### src/rtl/acc_pkg.sv
// Shared definitions for the accelerometer triplet framer.
//   ACC_DW          : default signed sample width
//   AXIS_*          : axis tag encodings carried on in_axis
//   acc_frm_state_t : framing state (which axis is expected next)
package acc_pkg;

  localparam int unsigned ACC_DW = 16;

  localparam logic [1:0] AXIS_X    = 2'd0;
  localparam logic [1:0] AXIS_Y    = 2'd1;
  localparam logic [1:0] AXIS_Z    = 2'd2;
  localparam logic [1:0] AXIS_RSVD = 2'd3;

  typedef enum logic [1:0] {
    StWaitX = 2'd0,
    StWaitY = 2'd1,
    StWaitZ = 2'd2
  } acc_frm_state_t;

endpackage

### src/rtl/acc_triplet_framer_if.sv
// Sample-in / triplet-out bus of the accelerometer triplet framer.
//   in_valid/in_ready/in_axis/in_data : axis-tagged raw sample stream
//   out_valid/out_ready/acc_x/y/z     : averaged, offset-corrected triplet
// Modports: master = source/sink side, slave = framer side.
interface acc_triplet_framer_if
  import acc_pkg::*;
#(
  parameter int unsigned DW = ACC_DW
) ();

  logic                 in_valid;
  logic                 in_ready;
  logic [1:0]           in_axis;
  logic signed [DW-1:0] in_data;
  logic                 out_valid;
  logic                 out_ready;
  logic signed [DW-1:0] acc_x;
  logic signed [DW-1:0] acc_y;
  logic signed [DW-1:0] acc_z;

  modport master (
    output in_valid, in_axis, in_data, out_ready,
    input  in_ready, out_valid, acc_x, acc_y, acc_z
  );

  modport slave (
    input  in_valid, in_axis, in_data, out_ready,
    output in_ready, out_valid, acc_x, acc_y, acc_z
  );

endinterface

### src/rtl/acc_axis_avg.sv
// One axis of the framer: box-car accumulator, average, offset subtract and
// reduction to DW bits (saturating when ACC_TRIPLET_FRAMER_SAT_EN is defined,
// wrapping otherwise).
//   clk, rst_n : clock, async active-low reset
//   add_en     : add sample into the accumulator this cycle
//   clr        : clear the accumulator (after this cycle's add is consumed)
//   dump       : register the result formed from accumulator + this cycle's add
//   sample     : signed sample to add
//   offset     : signed calibration offset, sampled on dump
//   result     : registered averaged, corrected value
module acc_axis_avg
  import acc_pkg::*;
#(
  parameter int unsigned DW       = ACC_DW,
  parameter int unsigned LOG2_AVG = 2
) (
  input  logic                 clk,
  input  logic                 rst_n,
  input  logic                 add_en,
  input  logic                 clr,
  input  logic                 dump,
  input  logic signed [DW-1:0] sample,
  input  logic signed [DW-1:0] offset,
  output logic signed [DW-1:0] result
);

  localparam int unsigned AW = DW + LOG2_AVG;

  logic signed [AW-1:0] acc_q, acc_d, sum;
  logic signed [DW-1:0] avg;
  logic signed [DW:0]   diff;
  logic signed [DW-1:0] red;
  logic signed [DW-1:0] result_q;

  always_comb begin
    sum = acc_q;
    if (add_en) begin
      sum = acc_q + AW'($signed(sample));
    end
    acc_d = clr ? '0 : sum;
    // The mean of DW-bit values always fits in DW bits, so truncation is exact.
    avg  = DW'(sum >>> LOG2_AVG);
    diff = (DW + 1)'(avg) - (DW + 1)'(offset);
    red  = DW'(diff);
`ifdef ACC_TRIPLET_FRAMER_SAT_EN
    if (diff[DW] != diff[DW-1]) begin
      red = diff[DW] ? {1'b1, {(DW - 1){1'b0}}} : {1'b0, {(DW - 1){1'b1}}};
    end
`endif
  end

  always_ff @(posedge clk or negedge rst_n) begin
    if (!rst_n) begin
      acc_q    <= '0;
      result_q <= '0;
    end else begin
      acc_q <= acc_d;
      if (dump) begin
        result_q <= red;
      end
    end
  end

  assign result = result_q;

endmodule

### src/rtl/acc_triplet_framer.sv
// Accelerometer triplet framer: assembles axis-tagged samples into ordered
// X,Y,Z triplets, averages 2^LOG2_AVG triplets, subtracts per-axis offsets and
// presents one triplet per beat on a valid/ready handshake.
//   clk, rst_n          : clock, async active-low reset
//   bus (slave)         : sample input stream and triplet output stream
//   off_x, off_y, off_z : signed offsets, sampled when an output beat forms
//   frame_err           : one-cycle pulse on an axis-order violation
// Build option: define ACC_TRIPLET_FRAMER_SAT_EN to saturate results instead of
// wrapping them.
module acc_triplet_framer
  import acc_pkg::*;
#(
  parameter int unsigned DW       = ACC_DW,
  parameter int unsigned LOG2_AVG = 2
) (
  input  logic                 clk,
  input  logic                 rst_n,
  acc_triplet_framer_if.slave  bus,
  input  logic signed [DW-1:0] off_x,
  input  logic signed [DW-1:0] off_y,
  input  logic signed [DW-1:0] off_z,
  output logic                 frame_err
);

  localparam int unsigned CW = LOG2_AVG + 1;
  localparam logic [CW-1:0] CntLast = CW'((1 << LOG2_AVG) - 1);

  acc_frm_state_t       state_q;
  logic [CW-1:0]        cnt_q;
  // X and Y are staged until Z arrives so a broken triplet never reaches the
  // accumulators.
  logic signed [DW-1:0] stage_x_q, stage_y_q;
  logic                 out_valid_q;
  logic                 frame_err_q;

  logic accept, tag_match, z_done, done;

  assign bus.in_ready  = !out_valid_q || bus.out_ready;
  assign bus.out_valid = out_valid_q;
  assign frame_err     = frame_err_q;

  always_comb begin
    accept    = bus.in_valid && bus.in_ready;
    tag_match = 1'b0;
    case (state_q)
      StWaitX: tag_match = (bus.in_axis == AXIS_X);
      StWaitY: tag_match = (bus.in_axis == AXIS_Y);
      StWaitZ: tag_match = (bus.in_axis == AXIS_Z);
      default: tag_match = 1'b0;
    endcase
    z_done = accept && tag_match && (state_q == StWaitZ);
    done   = z_done && (cnt_q == CntLast);
  end

  always_ff @(posedge clk or negedge rst_n) begin
    if (!rst_n) begin
      state_q     <= StWaitX;
      cnt_q       <= '0;
      stage_x_q   <= '0;
      stage_y_q   <= '0;
      out_valid_q <= 1'b0;
      frame_err_q <= 1'b0;
    end else begin
      frame_err_q <= accept && !tag_match;
      if (accept) begin
        if (bus.in_axis == AXIS_X) begin
          // Either the expected X or a resync: both start a new triplet.
          stage_x_q <= bus.in_data;
          state_q   <= StWaitY;
        end else if (tag_match && (state_q == StWaitY)) begin
          stage_y_q <= bus.in_data;
          state_q   <= StWaitZ;
        end else begin
          state_q <= StWaitX;
        end
      end
      if (z_done) begin
        cnt_q <= done ? '0 : cnt_q + 1'b1;
      end
      if (done) begin
        out_valid_q <= 1'b1;
      end else if (bus.out_ready) begin
        out_valid_q <= 1'b0;
      end
    end
  end

  acc_axis_avg #(
    .DW       (DW),
    .LOG2_AVG (LOG2_AVG)
  ) u_avg_x (
    .clk    (clk),
    .rst_n  (rst_n),
    .add_en (z_done),
    .clr    (done),
    .dump   (done),
    .sample (stage_x_q),
    .offset (off_x),
    .result (bus.acc_x)
  );

  acc_axis_avg #(
    .DW       (DW),
    .LOG2_AVG (LOG2_AVG)
  ) u_avg_y (
    .clk    (clk),
    .rst_n  (rst_n),
    .add_en (z_done),
    .clr    (done),
    .dump   (done),
    .sample (stage_y_q),
    .offset (off_y),
    .result (bus.acc_y)
  );

  acc_axis_avg #(
    .DW       (DW),
    .LOG2_AVG (LOG2_AVG)
  ) u_avg_z (
    .clk    (clk),
    .rst_n  (rst_n),
    .add_en (z_done),
    .clr    (done),
    .dump   (done),
    .sample (bus.in_data),
    .offset (off_z),
    .result (bus.acc_z)
  );

endmodule

### src/flat_wrapper.sv
// flat-port wrapper written by rule: the top's interface ports become plain ports
module acc_triplet_framer_flat import acc_pkg::*;
#(
  parameter int unsigned DW       = ACC_DW,
  parameter int unsigned LOG2_AVG = 2
)
  (clk, rst_n, off_x, off_y, off_z, frame_err, bus_in_valid, bus_in_axis, bus_in_data, bus_out_ready, bus_in_ready, bus_out_valid, bus_acc_x, bus_acc_y, bus_acc_z);
  acc_triplet_framer_if #(.DW(DW)) bus_i ();
  input  logic clk;
  input  logic rst_n;
  input  logic signed [DW-1:0] off_x;
  input  logic signed [DW-1:0] off_y;
  input  logic signed [DW-1:0] off_z;
  output logic frame_err;
  input wire logic [$bits(bus_i.in_valid)-1:0] bus_in_valid;
  input wire logic [$bits(bus_i.in_axis)-1:0] bus_in_axis;
  input wire logic [$bits(bus_i.in_data)-1:0] bus_in_data;
  input wire logic [$bits(bus_i.out_ready)-1:0] bus_out_ready;
  output wire logic [$bits(bus_i.in_ready)-1:0] bus_in_ready;
  output wire logic [$bits(bus_i.out_valid)-1:0] bus_out_valid;
  output wire logic [$bits(bus_i.acc_x)-1:0] bus_acc_x;
  output wire logic [$bits(bus_i.acc_y)-1:0] bus_acc_y;
  output wire logic [$bits(bus_i.acc_z)-1:0] bus_acc_z;
  assign bus_i.in_valid = bus_in_valid;
  assign bus_i.in_axis = bus_in_axis;
  assign bus_i.in_data = bus_in_data;
  assign bus_i.out_ready = bus_out_ready;
  assign bus_in_ready = bus_i.in_ready;
  assign bus_out_valid = bus_i.out_valid;
  assign bus_acc_x = bus_i.acc_x;
  assign bus_acc_y = bus_i.acc_y;
  assign bus_acc_z = bus_i.acc_z;
  acc_triplet_framer #(.DW(DW), .LOG2_AVG(LOG2_AVG)) u_core (.clk(clk), .rst_n(rst_n), .bus(bus_i), .off_x(off_x), .off_y(off_y), .off_z(off_z), .frame_err(frame_err));
endmodule
### config.mk
export PLATFORM = ihp-sg13g2
export DESIGN_NAME = acc_triplet_framer_flat
export DESIGN_NICKNAME = d
export VERILOG_FILES = /design/src/rtl/acc_pkg.sv /design/src/rtl/acc_triplet_framer_if.sv /design/src/rtl/acc_axis_avg.sv /design/src/rtl/acc_triplet_framer.sv /design/src/flat_wrapper.sv
export SDC_FILE = /design/constraint.sdc
export NUM_CORES = 1
export LEC_CHECK = 0
export ABC_AREA = 1
export BUFFER_PORTS_ARGS = -buffer_cell sg13g2_buf_2
export CAP_MARGIN = 20
export CORE_UTILIZATION = 50
export DETAILED_ROUTE_END_ITERATION = 7
export PLACE_DENSITY = 0.71
export SLEW_MARGIN = 20
export SYNTH_ARGS = -nofsm -noshare
export SYNTH_HDL_FRONTEND = slang
export SYNTH_HIERARCHICAL = 1
export SYNTH_SLANG_ARGS = --single-unit
### constraint.sdc
create_clock -name clk -period 5.69 [get_ports clk]
set_input_delay 0.2845 -clock clk [delete_from_list [all_inputs] [get_ports clk]]
set_output_delay 0.2845 -clock clk [all_outputs]
set_load 0.01 [all_outputs]
Word level (Yosys, flattened, before mapping) --
Index checks and enable logic that the tools add are counted.
Storage, ports and cells: output and inout port bits 51, logic and storage cells 55, flip-flop bits (word level) 141
Operators by class: bitwise logic cells 1, muxes and demuxes 12, equal/unequal tests 5, reductions and logical operators 15, add/subtract/negate cells 7
Operators by type and width (count):
- $mux 18 | 6
- $add 18x16->18 | 3
- $sub 16x16->16 | 3
- $logic_and 1x1->1 | 6
- $eq 2x1->1 const B | 2
- $eq 2x2->1 const B | 2
- $logic_not 2->1 | 2
- $mux 2 | 2
- $reduce_bool 2->1 | 2
- $add 3x1->3 const B | 1
- $eq 3x2->1 const B | 1
- $mux 3 | 1
- $pmux 1 s3 | 1
- $reduce_and 3->1 | 1
- $logic_not 1->1 | 2
- $mux 1 | 2
- $reduce_and 2->1 | 1
- $logic_or 1x1->1 | 1
- $not 1->1 | 1

Longest topological paths before layout --
Gate-level depths: netlist of run 1.
word-level depth 7, depth in mapped cells 28, depth with buffers taken out 28

Cells and area by module --
The synthesis of run 1 kept the hierarchy.
Modules (own cells, without submodules):
- acc_axis_avg | area an instance 4864.4 um^2, cells each 422, times used 3
- acc_triplet_framer | area an instance 2964.7 um^2, cells each 165, times used 1

Worst setup path before layout of run 1 --
No wires, ideal clock.
path kind input to register, start point in bus_in_valid, end point reg u_core.u_avg_x.result_q[15] (netlist: u_core/u_avg_x/result[15]), buffers on the path 1, library setup time 0.117 ns, data required time 5.573 ns, path slack 3.054 ns, cell stages on the path 27, arrival 2.520 ns, cell sequence inv_1 -> a21oi_2 -> inv_1 -> nor2_2 -> nand2_2 -> inv_1 -> inv_1 -> dlygate4sd2_1 -> nand2b_1 -> nand3_1 -> nand2_1 -> nand2_1 -> nand3_1 -> nand3_1 -> a21oi_1 -> nand2_1 -> nand2_1 -> nand3_1 -> nand2_2 -> nand3_1 -> nand2_2 -> nand3_1 -> nand2_2 -> nand2_1 -> nand2_1 -> nand3_1 -> nand2_1
On the way: longest elaborated chain between the ends 5
Ends and longest elaborated chain:
- start, declared | line flat_wrapper.sv:15 | input wire logic [$bits(bus_i.in_valid)-1:0] bus_in_valid;
- $logic_and 1x1->1 (*) | line acc_triplet_framer.sv:43 | accept = bus.in_valid && bus.in_ready;
- $logic_and 1x1->1 (*) (2 in series) | line acc_triplet_framer.sv:51 | z_done = accept && tag_match && (state_q == StWaitZ);
- named net u_core.z_done | line acc_triplet_framer.sv:36 | logic accept, tag_match, z_done, done;
- $mux 18 | line acc_axis_avg.sv:37 | if (add_en) begin
- $sub 16x16->16 | line acc_axis_avg.sv:43 | diff = (DW + 1)'(avg) - (DW + 1)'(offset);
- end signal, assigned | line acc_axis_avg.sv:59 | result_q <= red;
- end, declared | line acc_axis_avg.sv:33 | logic signed [DW-1:0] result_q;
Mark *: on every way through the listed nets, which the timed path passes. The rest lies on a longest branch. The select of a mux whose other input is x is not followed. A chain may end at the register's enable or synchronous reset.

Final worst setup path of run 1 --
start point reg u_core.state_q[1], end point reg u_core.u_avg_z.result_q[14] (netlist: u_core/u_avg_z/result[14])
On the way: longest elaborated chain between the ends 6
Ends and longest elaborated chain:
- start, declared | line acc_triplet_framer.sv:28 | acc_frm_state_t state_q;
- start signal, assigned | line acc_triplet_framer.sv:57 | state_q <= StWaitX;
- start signal, assigned | line acc_triplet_framer.sv:69 | state_q <= StWaitY;
- start signal, assigned | line acc_triplet_framer.sv:72 | state_q <= StWaitZ;
- $eq 2x2->1 (tied with other cells) | line acc_triplet_framer.sv:45, acc_triplet_framer.sv:51
- $pmux 1 s3 | line acc_triplet_framer.sv:45 | case (state_q)
- $logic_and 1x1->1 | line acc_triplet_framer.sv:51
- $logic_and 1x1->1 (*) | line acc_triplet_framer.sv:51
- named net u_core.z_done | line acc_triplet_framer.sv:36
- $mux 18 | line acc_axis_avg.sv:37
- $sub 16x16->16 | line acc_axis_avg.sv:43
- end signal, assigned | line acc_axis_avg.sv:59
- end, declared | line acc_axis_avg.sv:33
Marked as above.

==> results of run 1 <==
cells in the final DEF (no fill, tap or decap), types with 8 or more instances in the layout:
| cell | n |
|---|---|
| sg13g2_dfrbpq_1 | 141 |
| sg13g2_nor2_2 | 8 |
| sg13g2_xnor2_1 | 34 |
| sg13g2_or2_1 | 12 |
| sg13g2_buf_8 | 33 |
| sg13g2_buf_16 | 16 |
| sg13g2_nand2_2 | 47 |
| sg13g2_nor2_1 | 121 |
| sg13g2_xor2_1 | 22 |
| sg13g2_nor2b_1 | 23 |
| sg13g2_nand3_1 | 142 |
| sg13g2_nand2_1 | 399 |
| sg13g2_buf_1 | 67 |
| sg13g2_nand2b_1 | 49 |
| sg13g2_nor3_1 | 9 |
| sg13g2_and2_1 | 9 |
| sg13g2_a21oi_1 | 117 |
| sg13g2_buf_2 | 120 |
| sg13g2_o21ai_1 | 49 |
| sg13g2_inv_1 | 199 |
| sg13g2_or2_2 | 9 |
worst max path at each step:
| stage | slack, ns | depth (start not counted) | end | startpoint |
|---|---|---|---|---|
| 6_report | 2.55 | 29 | u_core/u_avg_z/result[14]$_DFFE_PN0P_ | u_core/state_q[1]$_DFFE_PN0P_ |
| 5_1_grt | 2.11 | 29 | u_core/u_avg_z/result[14]$_DFFE_PN0P_ | u_core/state_q[1]$_DFFE_PN0P_ |
| 4_1_cts | 2.56 | 29 | u_core/u_avg_z/result[15]$_DFFE_PN0P_ | u_core/state_q[1]$_DFFE_PN0P_ |
| 3_5_place_dp | 2.42 | 31 | u_core/u_avg_z/result[15]$_DFFE_PN0P_ | bus_out_ready |
| 3_3_place_gp | 2.57 | 31 | u_core/u_avg_z/result[15]$_DFFE_PN0P_ | bus_out_ready |
| 2_1_floorplan | 3.05 | 27 | u_core/u_avg_x/result[15]$_DFFE_PN0P_ | bus_in_valid |
final cells by class:
type	instances	area (µm²)	area share, %
clock buffer	49	1500	7.40
clock inverter	13	70.8	0.348
inverter	193	1060	5.23
multi-input combinational	1066	9200	45.3
sequential	141	6910	34.0
timing repair buffer	187	1570	7.75
cells by family after synthesis:
family	count (synthesis)
flip-flops	141
AND/OR/NAND/NOR	837
XOR/XNOR	56
AO/OA/AOI/OAI	173
buffers and inverters	224
power breakdown:
group          switching, mW  internal (mW)
registers             0.0658           1.51
clock network          0.366          0.840
logic                  0.422          0.299
total                  0.853           2.65
per-layer routing:
layer | vias up | track usage (%)
Metal1 | 5027 | -
Metal4 | 2 | 0.0355
Metal3 | 103 | 13.9
Metal5 | - | 0
Metal2 | 3924 | 21.2
through the flow:
stage | cell area (µm²) | total power [mW]
2_1_floorplan | 17600 | 2.15
3_3_place_gp | 18700 | 2.28
3_5_place_dp | 18700 | 2.30
4_1_cts | 20300 | 3.52
5_1_grt | 20300 | 3.68
6_report | 20300 | 3.50
tightest hold or removal path, cell delays in order:
cell and delay, ns:
sg13g2_buf_2 0.06, sg13g2_inv_2 0.03, sg13g2_nand2_1 0.04, sg13g2_nand2_1 0.05
synth_stat cells (3+ instances only):
cell type	number
sg13g2_dlygate4sd2_1	3
sg13g2_buf_8	3
sg13g2_a21oi_1	117
sg13g2_o21ai_1	49
sg13g2_or2_1	12
sg13g2_xnor2_1	34
sg13g2_and2_1	9
sg13g2_nand2_2	47
sg13g2_nor3_1	9
sg13g2_nor2b_1	23
sg13g2_inv_2	7
sg13g2_nand4_1	3
sg13g2_inv_1	186
sg13g2_nor2_1	121
sg13g2_and3_1	3
sg13g2_xor2_1	22
sg13g2_nand3_1	142
sg13g2_dfrbpq_1	141
sg13g2_a21oi_2	4
sg13g2_buf_4	12
sg13g2_nand2b_1	49
sg13g2_or2_2	9
sg13g2_nor2_2	8
sg13g2_nand2_1	399
sg13g2_buf_1	12
sg13g2_a22oi_1	3
sg13g2_nand3b_1	3
registers in the layout (all words and copies together), names as in the netlist:
name and count:
u_core/cnt_q 3, u_core/stage_y_q 16, u_core/bus.out_valid 1, u_core/u_avg_x/result 16, u_core/u_avg_y/acc_q 18, u_core/u_avg_y/result 16
u_core/u_avg_z/acc_q 18, u_core/frame_err 1, u_core/state_q 2, u_core/u_avg_z/result 16, u_core/u_avg_x/acc_q 18, u_core/stage_x_q 16
==> metrics.md, run 1 <==
| Metric | Value |
|---|---|
| Number of vias per cell after detailed routing | `5.49` |
| First-pass GRT wire length | `51500 µm` |
| Total of flip-flops plus latches after synthesis | `141` |
| Final setup vio count | `0` |
| Clk pin slew, worst setup/hold paths | `0.03 ns` |
| Initial Util | `50.8%` |
| Number of well-tap cells placed | `0` |
| Worst path setup slack after routing | `2.55 ns` |
| Routed length per placed instance | `19.3 µm` |
| Min cycle time layout | `3.14 ns` |
| Pins over their fanout limit | `1` |
| Insertion delay to the later sink of the worst-skew pair | `0.38 ns` |
| Run status | `complete, but fails checks` |
| Fin crit share | `55.2%` |
| Area fraction in compound gates after synthesis | `9.09%` |
| Violations in the final reports | `max-fanout violations` |
| Data arrival time of the critical path | `3.39 ns` |
| Count of antenna-violating nets left after detailed routing | `0` |
| Hold violation total from the final report | `0` |
| Number of antenna violations at the first check in global routing | `0` |
| Metal4 WL | `511 µm` |
| Post-CTS resize count | `0` |
| Cell Area, Synth | `0.0176 mm²` |
| Synth Flop Type | `sg13g2_dfrbpq_1` |
| Gate count after technology mapping | `1431` |
| Horizontal die dimension | `222 µm` |
| Mux cell area share after synthesis | `0%` |
| Dominant cell type by area after synthesis | `sg13g2_dfrbpq_1` |
| Number of nets produced by synthesis | `1501` |
| Largest cells by area after synthesis | `sg13g2_dfrbpq_1 39%, sg13g2_nand2_1 16%, sg13g2_nand3_1 7.3%` |
| Synth top area share | `39.3%` |
| Critical R2R Launch | `u_core/state_q[1]$_DFFE_PN0P_` |
| Maximum ir drop on the vdd rail | `16.2 mV` |
| Cell with the largest stage delay on the worst path | `sg13g2_dfrbpq_1` |
| Share of synthesized area occupied by flip-flops and latches | `39.3%` |
| CP Data Required Time | `5.94 ns` |
| Total Wirelength | `31800 µm` |
| Average cell area after synthesis | `12.3 µm²` |
| Number of I/O port buffers | `120` |
| Start-to-end type of the worst setup path | `flop to flop` |
| Height of the die | `222 µm` |
| Transition time at the pin with the least slew margin | `0.244 ns` |
| Kind of end point of the critical path | `flop` |
| Maximum fanout along the worst path | `8` |
| Hold path startpoint | `bus_out_ready` |
| Maximum root-to-sink buffer count | `3` |
| PD cells | `172 mW/mm²` |
| Area of the die | `0.0495 mm²` |
| Detailed Place HPWL | `25300 µm` |
| Floorplan Core Area | `0.0346 mm²` |
| GRT Resource Usage Total | `8.61%` |
| Area share of xor/xnor cells in the synthesized design | `4.63%` |
| Post-CTS setup buffer count | `0` |
| Pre-CTS setup slack | `2.42 ns` |
| CTS root buf | `sg13g2_buf_8` |
| Highest clock rate | `318 MHz` |
| Growth of design area from synthesis to finish | `15.7%` |
| Core occupancy in the finished layout | `58.8%` |
| CTS H-tree lvls | `5` |
| Number of instances in the placed design | `1587` |
| Number of placement rows | `49` |
| Max-capacitance violation count | `0` |
| Initial detailed-routing violation count | `435` |
| Final setup TNS | `0 ns` |
| Number of buffers and inverters on the critical path | `5` |
| Top routing layer in use | `Metal5` |
| Smallest hold slack | `0.131 ns` |
| Simple-Gate Fraction of Synth Area | `38.7%` |
| TritonCTS clock tree | `built` |
| Metal2 wire length | `17600 µm` |
| Critical path's top delay family | `simple AND/OR/NAND/NOR gates` |
| R2R setup slack | `2.55 ns` |
| Proportion of layout cells with a drive suffix above 1 | `14.8%` |
| Headroom to the max-slew limit | `90.3%` |
| Path category of the worst min-delay check | `primary input to flop` |
| Clock buffers created by TritonCTS | `49` |
| Gp weighted congestion | `0.494` |
| Number of global-route vias before repair | `9107` |
| Metal3 wire length | `13700 µm` |
| Crit path top cell by count | `sg13g2_nand2_1` |
| TritonCTS Sinks | `141` |
| Largest net degree at the start of global routing | `17` |
| Unrepaired setup endpoints after global routing | `no` |
| Biggest cell delay along the critical path | `0.21 ns` |
| Number of antenna diodes | `0` |
| Vias | `9056` |
| Critical Path Source Type | `flop` |
| Number of cells on the worst hold path | `4` |
| Count of TritonRoute iterations in the first routing pass | `5` |
| Final number of max-transition violations | `0` |
| Number of different library cells in the post-synthesis netlist | `28` |
| Number of nets in the finished design | `1708` |
| Main combinational cell family by area after synthesis | `simple AND/OR/NAND/NOR gates` |
| Global-route congestion overflow total | `0` |
| CTS Hold Buffers Added | `0` |
| DRC viols | `0` |
| R2R depth | `29` |
| Number of warnings issued by yosys | `7` |
| Filler Cells Inserted | `1978` |
| Reg-to-reg endpoint | `u_core/u_avg_z/result[14]$_DFFE_PN0P_` |
| Post-Layout Cell Count | `1649` |
| Clock Skews | `0.0125 ns` |
| Top-level port count | `121` |
| Endpoint of the worst hold path | `u_core/bus.out_valid$_DFFE_PN0P_` |
| Leakage power of the design | `999 nW` |
(Power assumes the default switching activity.)
==> run 2, diff against run 1 <==
Settings changed: PLACE_DENSITY 0.71 to 0.74.
Clock period 5.69 ns to 2.8 ns, I/O delays scaled along.
==> run 2 against run 1 <==
- the run still ends with max-fanout violations unresolved
- global-route usage is 0.13 points higher
- utilization is 1.6 points higher
- non-clock buffer count is 47 higher
- largest cell class unchanged
- largest power group unchanged
==> metrics.md, run 2 (synthesis gave the netlist of run 1 again) <==
| Metric | Value |
|---|---|
| Routed length per placed instance | `19.4 µm (+0.75%)` |
| Metal4 WL | `796 µm (+56%)` |
| TritonCTS clock tree | `built` |
| Total Wirelength | `32900 µm (+3.6%)` |
| Final number of max-transition violations | `0 (unchanged)` |
| Initial Util | `50.8% (unchanged)` |
| Critical Path Source Type | `flop` |
| Initial detailed-routing violation count | `443 (+1.8%)` |
| Number of buffers and inverters on the critical path | `0 (-5)` |
| Critical R2R Launch | `u_core/stage_y_q[0]$_DFFE_PN0P_` |
| CTS root buf | `sg13g2_buf_8` |
| Start-to-end type of the worst setup path | `flop to flop` |
| Headroom to the max-slew limit | `89.9% (-0.36 points)` |
| Area of the die | `0.0495 mm² (unchanged)` |
| Maximum ir drop on the vdd rail | `5.75 mV (-65%)` |
| Gp weighted congestion | `0.491 (-0.67%)` |
| Metal3 wire length | `13600 µm (-0.58%)` |
| Number of global-route vias before repair | `8929 (-2.0%)` |
| Number of placement rows | `49 (unchanged)` |
| Vias | `9339 (+3.1%)` |
| Number of I/O port buffers | `120 (unchanged)` |
| Smallest hold slack | `0.0195 ns (-0.112 ns)` |
| R2R depth | `26 (-10%)` |
| DRC viols | `0 (unchanged)` |
| Insertion delay to the later sink of the worst-skew pair | `0.37 ns (about the same)` |
| Top-level port count | `121 (unchanged)` |
| Number of vias per cell after detailed routing | `5.51 (+0.27%)` |
| Number of well-tap cells placed | `0 (unchanged)` |
| CTS H-tree lvls | `5 (unchanged)` |
| Leading cell type in the layout, fill and taps excluded | `sg13g2_nand2_1` |
| PD cells | `345 mW/mm² (+100%)` |
| Core occupancy in the finished layout | `60.4% (+1.6 points)` |
| Unrepaired setup endpoints after global routing | `yes` |
| Largest regs | `u_core/u_avg_x/acc_q (18), u_core/u_avg_y/acc_q (18), u_core/u_avg_z/acc_q (18)` |
| Maximum root-to-sink buffer count | `3 (unchanged)` |
| Detailed Place HPWL | `25600 µm (+1.2%)` |
| Kind of end point of the critical path | `flop` |
| GRT Resource Usage Total | `8.74% (+0.13 points)` |
| Horizontal die dimension | `222 µm (unchanged)` |
| Leakage power of the design | `968 nW (-3.1%)` |
| Proportion of layout cells with a drive suffix above 1 | `16.5% (+1.7 points)` |
| Fin crit share | `92.6% (+37 points)` |
| Number of nets in the finished design | `1755 (+2.8%)` |
| Height of the die | `222 µm (unchanged)` |
| Path category of the worst min-delay check | `primary input to async pin` |
| Critical path's top delay family | `simple AND/OR/NAND/NOR gates` |
| Cell with the largest stage delay on the worst path | `sg13g2_dfrbpq_2` |
| Number of antenna diodes | `0 (unchanged)` |
| Biggest cell delay along the critical path | `0.20 ns (about the same)` |
| Worst Setup SP | `u_core/stage_y_q[0]$_DFFE_PN0P_` |
| Clk pin slew, worst setup/hold paths | `0.03 ns (about the same)` |
| CP Data Required Time | `3.05 ns (-2.89 ns)` |
| Final setup vio count | `0 (unchanged)` |
| Number of antenna violations at the first check in global routing | `0 (unchanged)` |
| Max-capacitance violation count | `0 (unchanged)` |
| Min cycle time layout | `2.59 ns (-0.547 ns)` |
| R2R setup slack | `0.21 ns (-2.34 ns)` |
| Clock Skews | `0.00721 ns (-0.00527 ns)` |
| Logic depth of the worst path, buffers included | `26 (-10%)` |
| End of the critical path | `u_core/u_avg_y/result[15]$_DFFE_PN0P_` |
| Largest net degree at the start of global routing | `17 (unchanged)` |
| Count of TritonRoute iterations in the first routing pass | `4 (-1)` |
| Growth of design area from synthesis to finish | `18.9%` |
| Final setup TNS | `0 ns (unchanged)` |
| Crit path top cell by count | `sg13g2_nand2_2` |
| Hold violation total from the final report | `0 (unchanged)` |
| Data arrival time of the critical path | `2.84 ns (-0.55 ns)` |
| Clock buffers created by TritonCTS | `49 (unchanged)` |
| Violations in the final reports | `max-fanout violations` |
| Highest clock rate | `386 MHz (+21%)` |
| Metal2 wire length | `18500 µm (+5.4%)` |
| Run status | `complete, but fails checks` |
| Pins over their fanout limit | `1 (unchanged)` |
| First-pass GRT wire length | `52000 µm (+0.94%)` |
| Global-route congestion overflow total | `0 (unchanged)` |
| TritonCTS Sinks | `141 (unchanged)` |
| Most frequent cells in the layout | `388 x sg13g2_nand2_1, 196 x sg13g2_inv_1, 142 x sg13g2_nand3_1, 136 x sg13g2_dfrbpq_1, 126 x sg13g2_buf_2` |
| Floorplan Core Area | `0.0346 mm² (unchanged)` |
| Transition time at the pin with the least slew margin | `0.253 ns (+0.00899 ns)` |
| Count of antenna-violating nets left after detailed routing | `0 (unchanged)` |
| Maximum fanout along the worst path | `4 (-4)` |
| Reg-to-reg endpoint | `u_core/u_avg_y/result[15]$_DFFE_PN0P_` |
==> run 2: worst min-delay path by stage <==
stage,from,end,slack [ns],cells past startpoint
global placement,u_core/cnt_q[2]$_DFFE_PN0P_,u_core/cnt_q[2]$_DFFE_PN0P_,0.27,1
finish,rst_n,u_core/u_avg_y/result[1]$_DFFE_PN0P_,0.02,1
CTS,bus_in_valid,u_core/state_q[0]$_DFFE_PN0P_,0.005,4
global route,bus_in_valid,u_core/state_q[0]$_DFFE_PN0P_,0.004,4
detailed placement,u_core/cnt_q[2]$_DFFE_PN0P_,u_core/cnt_q[2]$_DFFE_PN0P_,0.27,1
floorplan,rst_n,u_core/bus.out_valid$_DFFE_PN0P_,0.24,0
==> run 2: repair_timing <==
item | in CTS | in global routing
setup endpoints to repair | 2 | 12
resized for setup | 1 | 35
setup buffers | 0 | 28
pin swaps | 0 | 27
endpoints found under the hold margin | 14 | 0
hold buffers | 10 | 0
==> run 2: cell type report <==
type / instances / area (µm²)
multi-input combinational: 1066 / 9300
timing repair buffer: 234 / 2020
inverter: 193 / 1070
clock buffer: 49 / 1500
sequential: 141 / 6920
clock inverter: 13 / 70.8
fill: 1967 / 13700
==> run 2: through the flow <==
step | setup WS, ns | cell area (µm²) | cells | total power [mW]
4_1_cts | 0.0121 | 20600 | 1668 | 7.16
3_3_place_gp | 0.126 | 18800 | 1596 | 4.64
2_1_floorplan | 0.256 | 17600 | 1431 | 4.36
5_1_grt | -0.0873 | 20900 | 1696 | 7.55
6_report | 0.207 | 20900 | 1696 | 7.20
3_5_place_dp | -0.0276 | 18800 | 1596 | 4.68
==> run 2: power breakdown <==
group	switching (mW)	internal (mW)	total [mW]
clock	0.748	1.71	2.45
combinational	0.892	0.643	1.54
sequential	0.132	3.07	3.21
total	1.77	5.42	7.20
==> run 2: routing by layer <==
metal   part of all wire (%)  GRT usage [%]  vias up
Metal1                     -              -     5119
Metal2                    56           22.7     4072
Metal3                    41           13.2      148
Metal4                   2.4              0        0
Metal5                     0              0        -
==> run 2: worst register-to-register path: stages, from the launching register on <==
cell and delay (ns):
sg13g2_dfrbpq_2 0.20, sg13g2_nand2_2 0.06, sg13g2_o21ai_1 0.20, sg13g2_nand2_2 0.11, sg13g2_nand3_1 0.07, sg13g2_nand3_1 0.14
sg13g2_nand2_2 0.06, sg13g2_nand3_1 0.12, sg13g2_nand2_1 0.07, sg13g2_nand2_2 0.06, sg13g2_nand2_2 0.04, sg13g2_nand3_1 0.11
sg13g2_nand2_2 0.07, sg13g2_nand3_1 0.14, sg13g2_nand3_1 0.09, sg13g2_nand2_2 0.07, sg13g2_xnor2_1 0.10, sg13g2_nand3_1 0.16
sg13g2_nand2_2 0.07, sg13g2_nand3_1 0.11, sg13g2_nand2_2 0.06, sg13g2_nand3_1 0.12, sg13g2_nand2_2 0.06, sg13g2_nand2_2 0.04
sg13g2_nand2_1 0.03, sg13g2_nand3_1 0.07, sg13g2_nand2_1 0.04
==> run 3, diff against run 2 <==
Settings changed: ABC_AREA 1 to unset, CTS_CLUSTER_SIZE set to 8, PLACE_DENSITY 0.74 to 0.72.
==> run 3 against run 2 <==
- the flow finishes with violations (max-fanout violations, negative setup slack)
- synthesized area up 31%
- critical path depth fell by 4
- fmax is 14% lower
- clock skew hardly changed
- flip-flop and latch count is the same
- clock power barely moved
- routed wire length increased by 54%
- global-route usage is 1.7 points higher
- register-to-register slack got worse by 0.41 ns
- cell count increased by 25%
- die area is 26% higher
- synthesized cell count rose by 16%
- largest cell class unchanged
- largest power group unchanged
==> metrics.md, run 3 <==
| Metric | Value |
|---|---|
| Largest regs | `u_core/u_avg_x/acc_q (18), u_core/u_avg_y/acc_q (18), u_core/u_avg_z/acc_q (18)` |
| Clk pin slew, worst setup/hold paths | `0.03 ns (about the same)` |
| TritonCTS clock tree | `built` |
| Initial detailed-routing violation count | `1131 (+160%)` |
| Biggest cell delay along the critical path | `0.18 ns (-0.02 ns)` |
| Horizontal die dimension | `249 µm (+12%)` |
| First-pass GRT wire length | `79100 µm (+52%)` |
| Data arrival time of the critical path | `3.24 ns (+0.40 ns)` |
| Average cell area after synthesis | `13.8 µm² (+12%)` |
| Violations in the final reports | `max-fanout violations, negative setup slack` |
| PD cells | `284 mW/mm² (-18%)` |
| GRT Resource Usage Total | `10.4% (+1.7 points)` |
| Insertion delay to the later sink of the worst-skew pair | `0.37 ns (about the same)` |
| Height of the die | `249 µm (+12%)` |
| Number of warnings issued by yosys | `7 (unchanged)` |
| Area of the die | `0.0622 mm² (+26%)` |
| Total of flip-flops plus latches after synthesis | `141 (unchanged)` |
| CTS root buf | `sg13g2_buf_8` |
| Number of well-tap cells placed | `0 (unchanged)` |
| Final setup vio count | `12 (+12)` |
| Cell area after placement | `0.0245 mm² (+30%)` |
| Cell with the largest stage delay on the worst path | `sg13g2_dfrbpq_1` |
| Largest net degree at the start of global routing | `17 (unchanged)` |
| Maximum fanout along the worst path | `7 (+3)` |
| Proportion of layout cells with a drive suffix above 1 | `16.4% (-0.087 points)` |
| Vias | `13400 (+44%)` |
| Clock Skews | `0.00767 ns (+0.000467 ns)` |
| Pins over their fanout limit | `1 (unchanged)` |
| Top post-synthesis cells by count | `204 x sg13g2_nor2_1, 141 x sg13g2_dfrbpq_1, 127 x sg13g2_nand2_1, 99 x sg13g2_o21ai_1, 97 x sg13g2_a21oi_1` |
| Smallest hold slack | `0.0242 ns (+0.00465 ns)` |
| Gate count after technology mapping | `1666 (+16%)` |
| Maximum root-to-sink buffer count | `3 (unchanged)` |
| Run status | `complete, but fails checks` |
| Critical Path Source Type | `flop` |
| Switching fraction of total power | `27.4% (+2.7 points)` |
| Headroom to the max-slew limit | `86.7% (-3.2 points)` |
| Hold violation total from the final report | `0 (unchanged)` |
| Dominant cell type by area after synthesis | `sg13g2_dfrbpq_1` |
| Synth top area share | `30.1% (-9.3 points)` |
| Path category of the worst min-delay check | `primary input to flop` |
| Crit path top cell by count | `sg13g2_nor4_2` |
| Fin crit share | `107% (+15 points)` |
| Detailed Place HPWL | `37100 µm (+45%)` |
| Number of placement rows | `56 (+14%)` |
| Number of vias per cell after detailed routing | `6.34 (+15%)` |
| Most frequent cells in the layout | `329 x sg13g2_buf_1, 198 x sg13g2_nor2_1, 166 x sg13g2_buf_2, 131 x sg13g2_dfrbpq_1, 124 x sg13g2_nand2_1` |
| Clock group share of total power | `31.6% (-2.5 points)` |
| Final number of max-transition violations | `0 (unchanged)` |
| Floorplan Core Area | `0.0453 mm² (+31%)` |
| Start-to-end type of the worst setup path | `flop to flop` |
| DRC viols | `0 (unchanged)` |
| Leading cell type in the layout, fill and taps excluded | `sg13g2_buf_1` |
| Transition time at the pin with the least slew margin | `0.332 ns (+0.0792 ns)` |
| Pre-CTS setup slack | `-0.175 ns (-0.147 ns)` |
| Ordered cell list for the critical path | `or2_1, nor4_2, buf_2, buf_8, buf_8, nand3_1, a221oi_1, or3_1, or2_1, nor4_2, nor4_2, o21ai_1, nor2_2, o21ai_1, buf_2, nor4_2, o21ai_1, buf_1, a22oi_1, a21o_1, nand4_1, nand3b_1` |
| Power, Total | `7.84 mW (+8.9%)` |
| Initial Util | `50.7% (-0.060 points)` |
| Post-Layout Cell Count | `2113 (+25%)` |
| Count of antenna-violating nets left after detailed routing | `0 (unchanged)` |
| Unrepaired setup endpoints after global routing | `yes` |
| Number of antenna violations at the first check in global routing | `0 (unchanged)` |
| Kind of end point of the critical path | `flop` |
| Routed length per placed instance | `23.9 µm (+23%)` |
| Top-level port count | `121 (unchanged)` |
| CTS H-tree lvls | `5 (unchanged)` |
| Cell Area, Synth | `0.0230 mm² (+31%)` |
| Number of nets in the finished design | `2172 (+24%)` |
| Number of I/O port buffers | `120 (unchanged)` |
| Growth of design area from synthesis to finish | `20.3%` |
| Net switching power | `2.14 mW (+21%)` |
| Part of the total power dissipated in combinational logic | `27.4% (+6.1 points)` |
| Leakage power of the design | `1280 nW (+32%)` |
| CP Data Required Time | `3.04 ns (about the same)` |
| Number of different library cells in the post-synthesis netlist | `35 (+25%)` |
| Gp weighted congestion | `0.491 (-0.10%)` |
| Internal power component | `5.69 mW (+5.0%)` |
| Cell with the most instances after synthesis | `sg13g2_nor2_1` |
| Highest clock rate | `333 MHz (-14%)` |
| Min cycle time layout | `3.00 ns (+0.407 ns)` |
| Number of instances in the placed design | `1925 (+21%)` |
| Number of global-route vias before repair | `12800 (+44%)` |
| Max-capacitance violation count | `0 (unchanged)` |
| Worst path setup slack after routing | `-0.200 ns (-0.407 ns)` |
| Final cell area excluding filler cells | `0.0276 mm² (+32%)` |
| Global-route congestion overflow total | `0 (unchanged)` |
| Number of antenna diodes | `0 (unchanged)` |
| Clock buffers created by TritonCTS | `49 (unchanged)` |
| Number of nets produced by synthesis | `1736 (+16%)` |
| Synth Flop Type | `sg13g2_dfrbpq_1` |
| Sequential share of power | `40.9% (-3.7 points)` |
| TritonCTS Sinks | `141 (unchanged)` |
| Count of TritonRoute iterations in the first routing pass | `5 (+1)` |
| Largest cells by area after synthesis | `sg13g2_dfrbpq_1 30%, sg13g2_nor2_1 6.4%, sg13g2_xnor2_1 6.1%` |
| Share of synthesized area occupied by flip-flops and latches | `30.1% (-9.3 points)` |
| Total Wirelength | `50600 µm (+54%)` |
| Maximum ir drop on the vdd rail | `15.7 mV (+170%)` |
run 3: changes by cell type in the layout (fill, tap and decap cells not counted), sizes merged, moves of 50 or more:
cell,delta
nor2,+84
buf,+284
nor4,+83
nand3,-57
inv,-116
nand2,-319
o21ai,+50
mux2,+68
xnor2,+62
run 3: kinds of logic (layout without fill, tap and decap cells):
logic type	count (synthesis)	count (layout)	share of synthesized area, %
buffers and inverters	201	648	8.75
AOI/OAI and AO/OA	299	299	13.5
DFF	141	141	30.1
xor gates and xnor gates	134	134	8.46
muxes	68	68	5.37
and+or+nand+nor	823	823	33.9
run 3: worst max-delay path: cells and delay by family (launching register included):
family / cells / cell delay (ns)
compound gates: 6 / 0.82
buf+inv: 5 / 0.50
flops: 1 / 0.18
simple gates: 11 / 1.35
run 3: stage by stage:
stage | TNS, ns | util, %
after detailed placement | -1.43 | 54.0
final | -1.57 | 61.0
after global placement | -0.310 | 54.0
after floorplan | 0 | -
after global routing | -4.55 | 61.0
after CTS | -0.0646 | 59.6
run 3: path summary, 6_finish.rpt:
check                                               from                                     to  slack [ns]  cells after the start
max reg2reg                u_core/state_q[0]$_DFFE_PN0P_  u_core/u_avg_x/result[13]$_DFFE_PN0P_       -0.20                     22
min                                      bus_in_data[11]       u_core/stage_x_q[11]$_DFFE_PN0P_        0.02                      2
max in group asynchronous                          rst_n   u_core/u_avg_x/result[2]$_DFFE_PN0P_        2.01                      4
min in group asynchronous                          rst_n     u_core/u_avg_z/acc_q[17]$_DFF_PN0_        0.03                      1
max                        u_core/state_q[0]$_DFFE_PN0P_  u_core/u_avg_x/result[13]$_DFFE_PN0P_       -0.20                     22
min reg2reg                  u_core/cnt_q[1]$_DFFE_PN0P_            u_core/cnt_q[1]$_DFFE_PN0P_        0.28                      1
run 3: routing by layer:
metal	routed length [µm]	part of all wire, %	global-route usage, %	vias to the layer above
Metal1	-	-	-	6808
Metal2	26500	52	26.6	6039
Metal3	20900	41	15.8	545
Metal4	3120	6.2	0.370	11
Metal5	56	0.11	0	-
run 3: cell type report:
cell class,instances,area [µm²]
inverters,77,430
repair buffers,509,4240
clock buffers,49,1500
flip-flops and latches,141,6930
clock inverters,13,70.8
fillers,2434,17700
multi-input cells,1324,14500
run 3: power by group through the flow:
stage	Combinational, mW	Clock, mW	Sequential, mW
after floorplan	1.62	0	3.14
after global placement	1.86	0	3.22
after detailed placement	1.91	0	3.22
after CTS	2.04	2.50	3.21
after global routing	2.37	2.61	3.23
final	2.15	2.48	3.21
run 3: repair_timing:
action,in CTS,in global routing
resized for setup,46,58
pin swaps,62,109
hold endpoints to repair,1,0
setup buffers,89,53
endpoints found under the setup margin,12,23
hold buffers,1,0
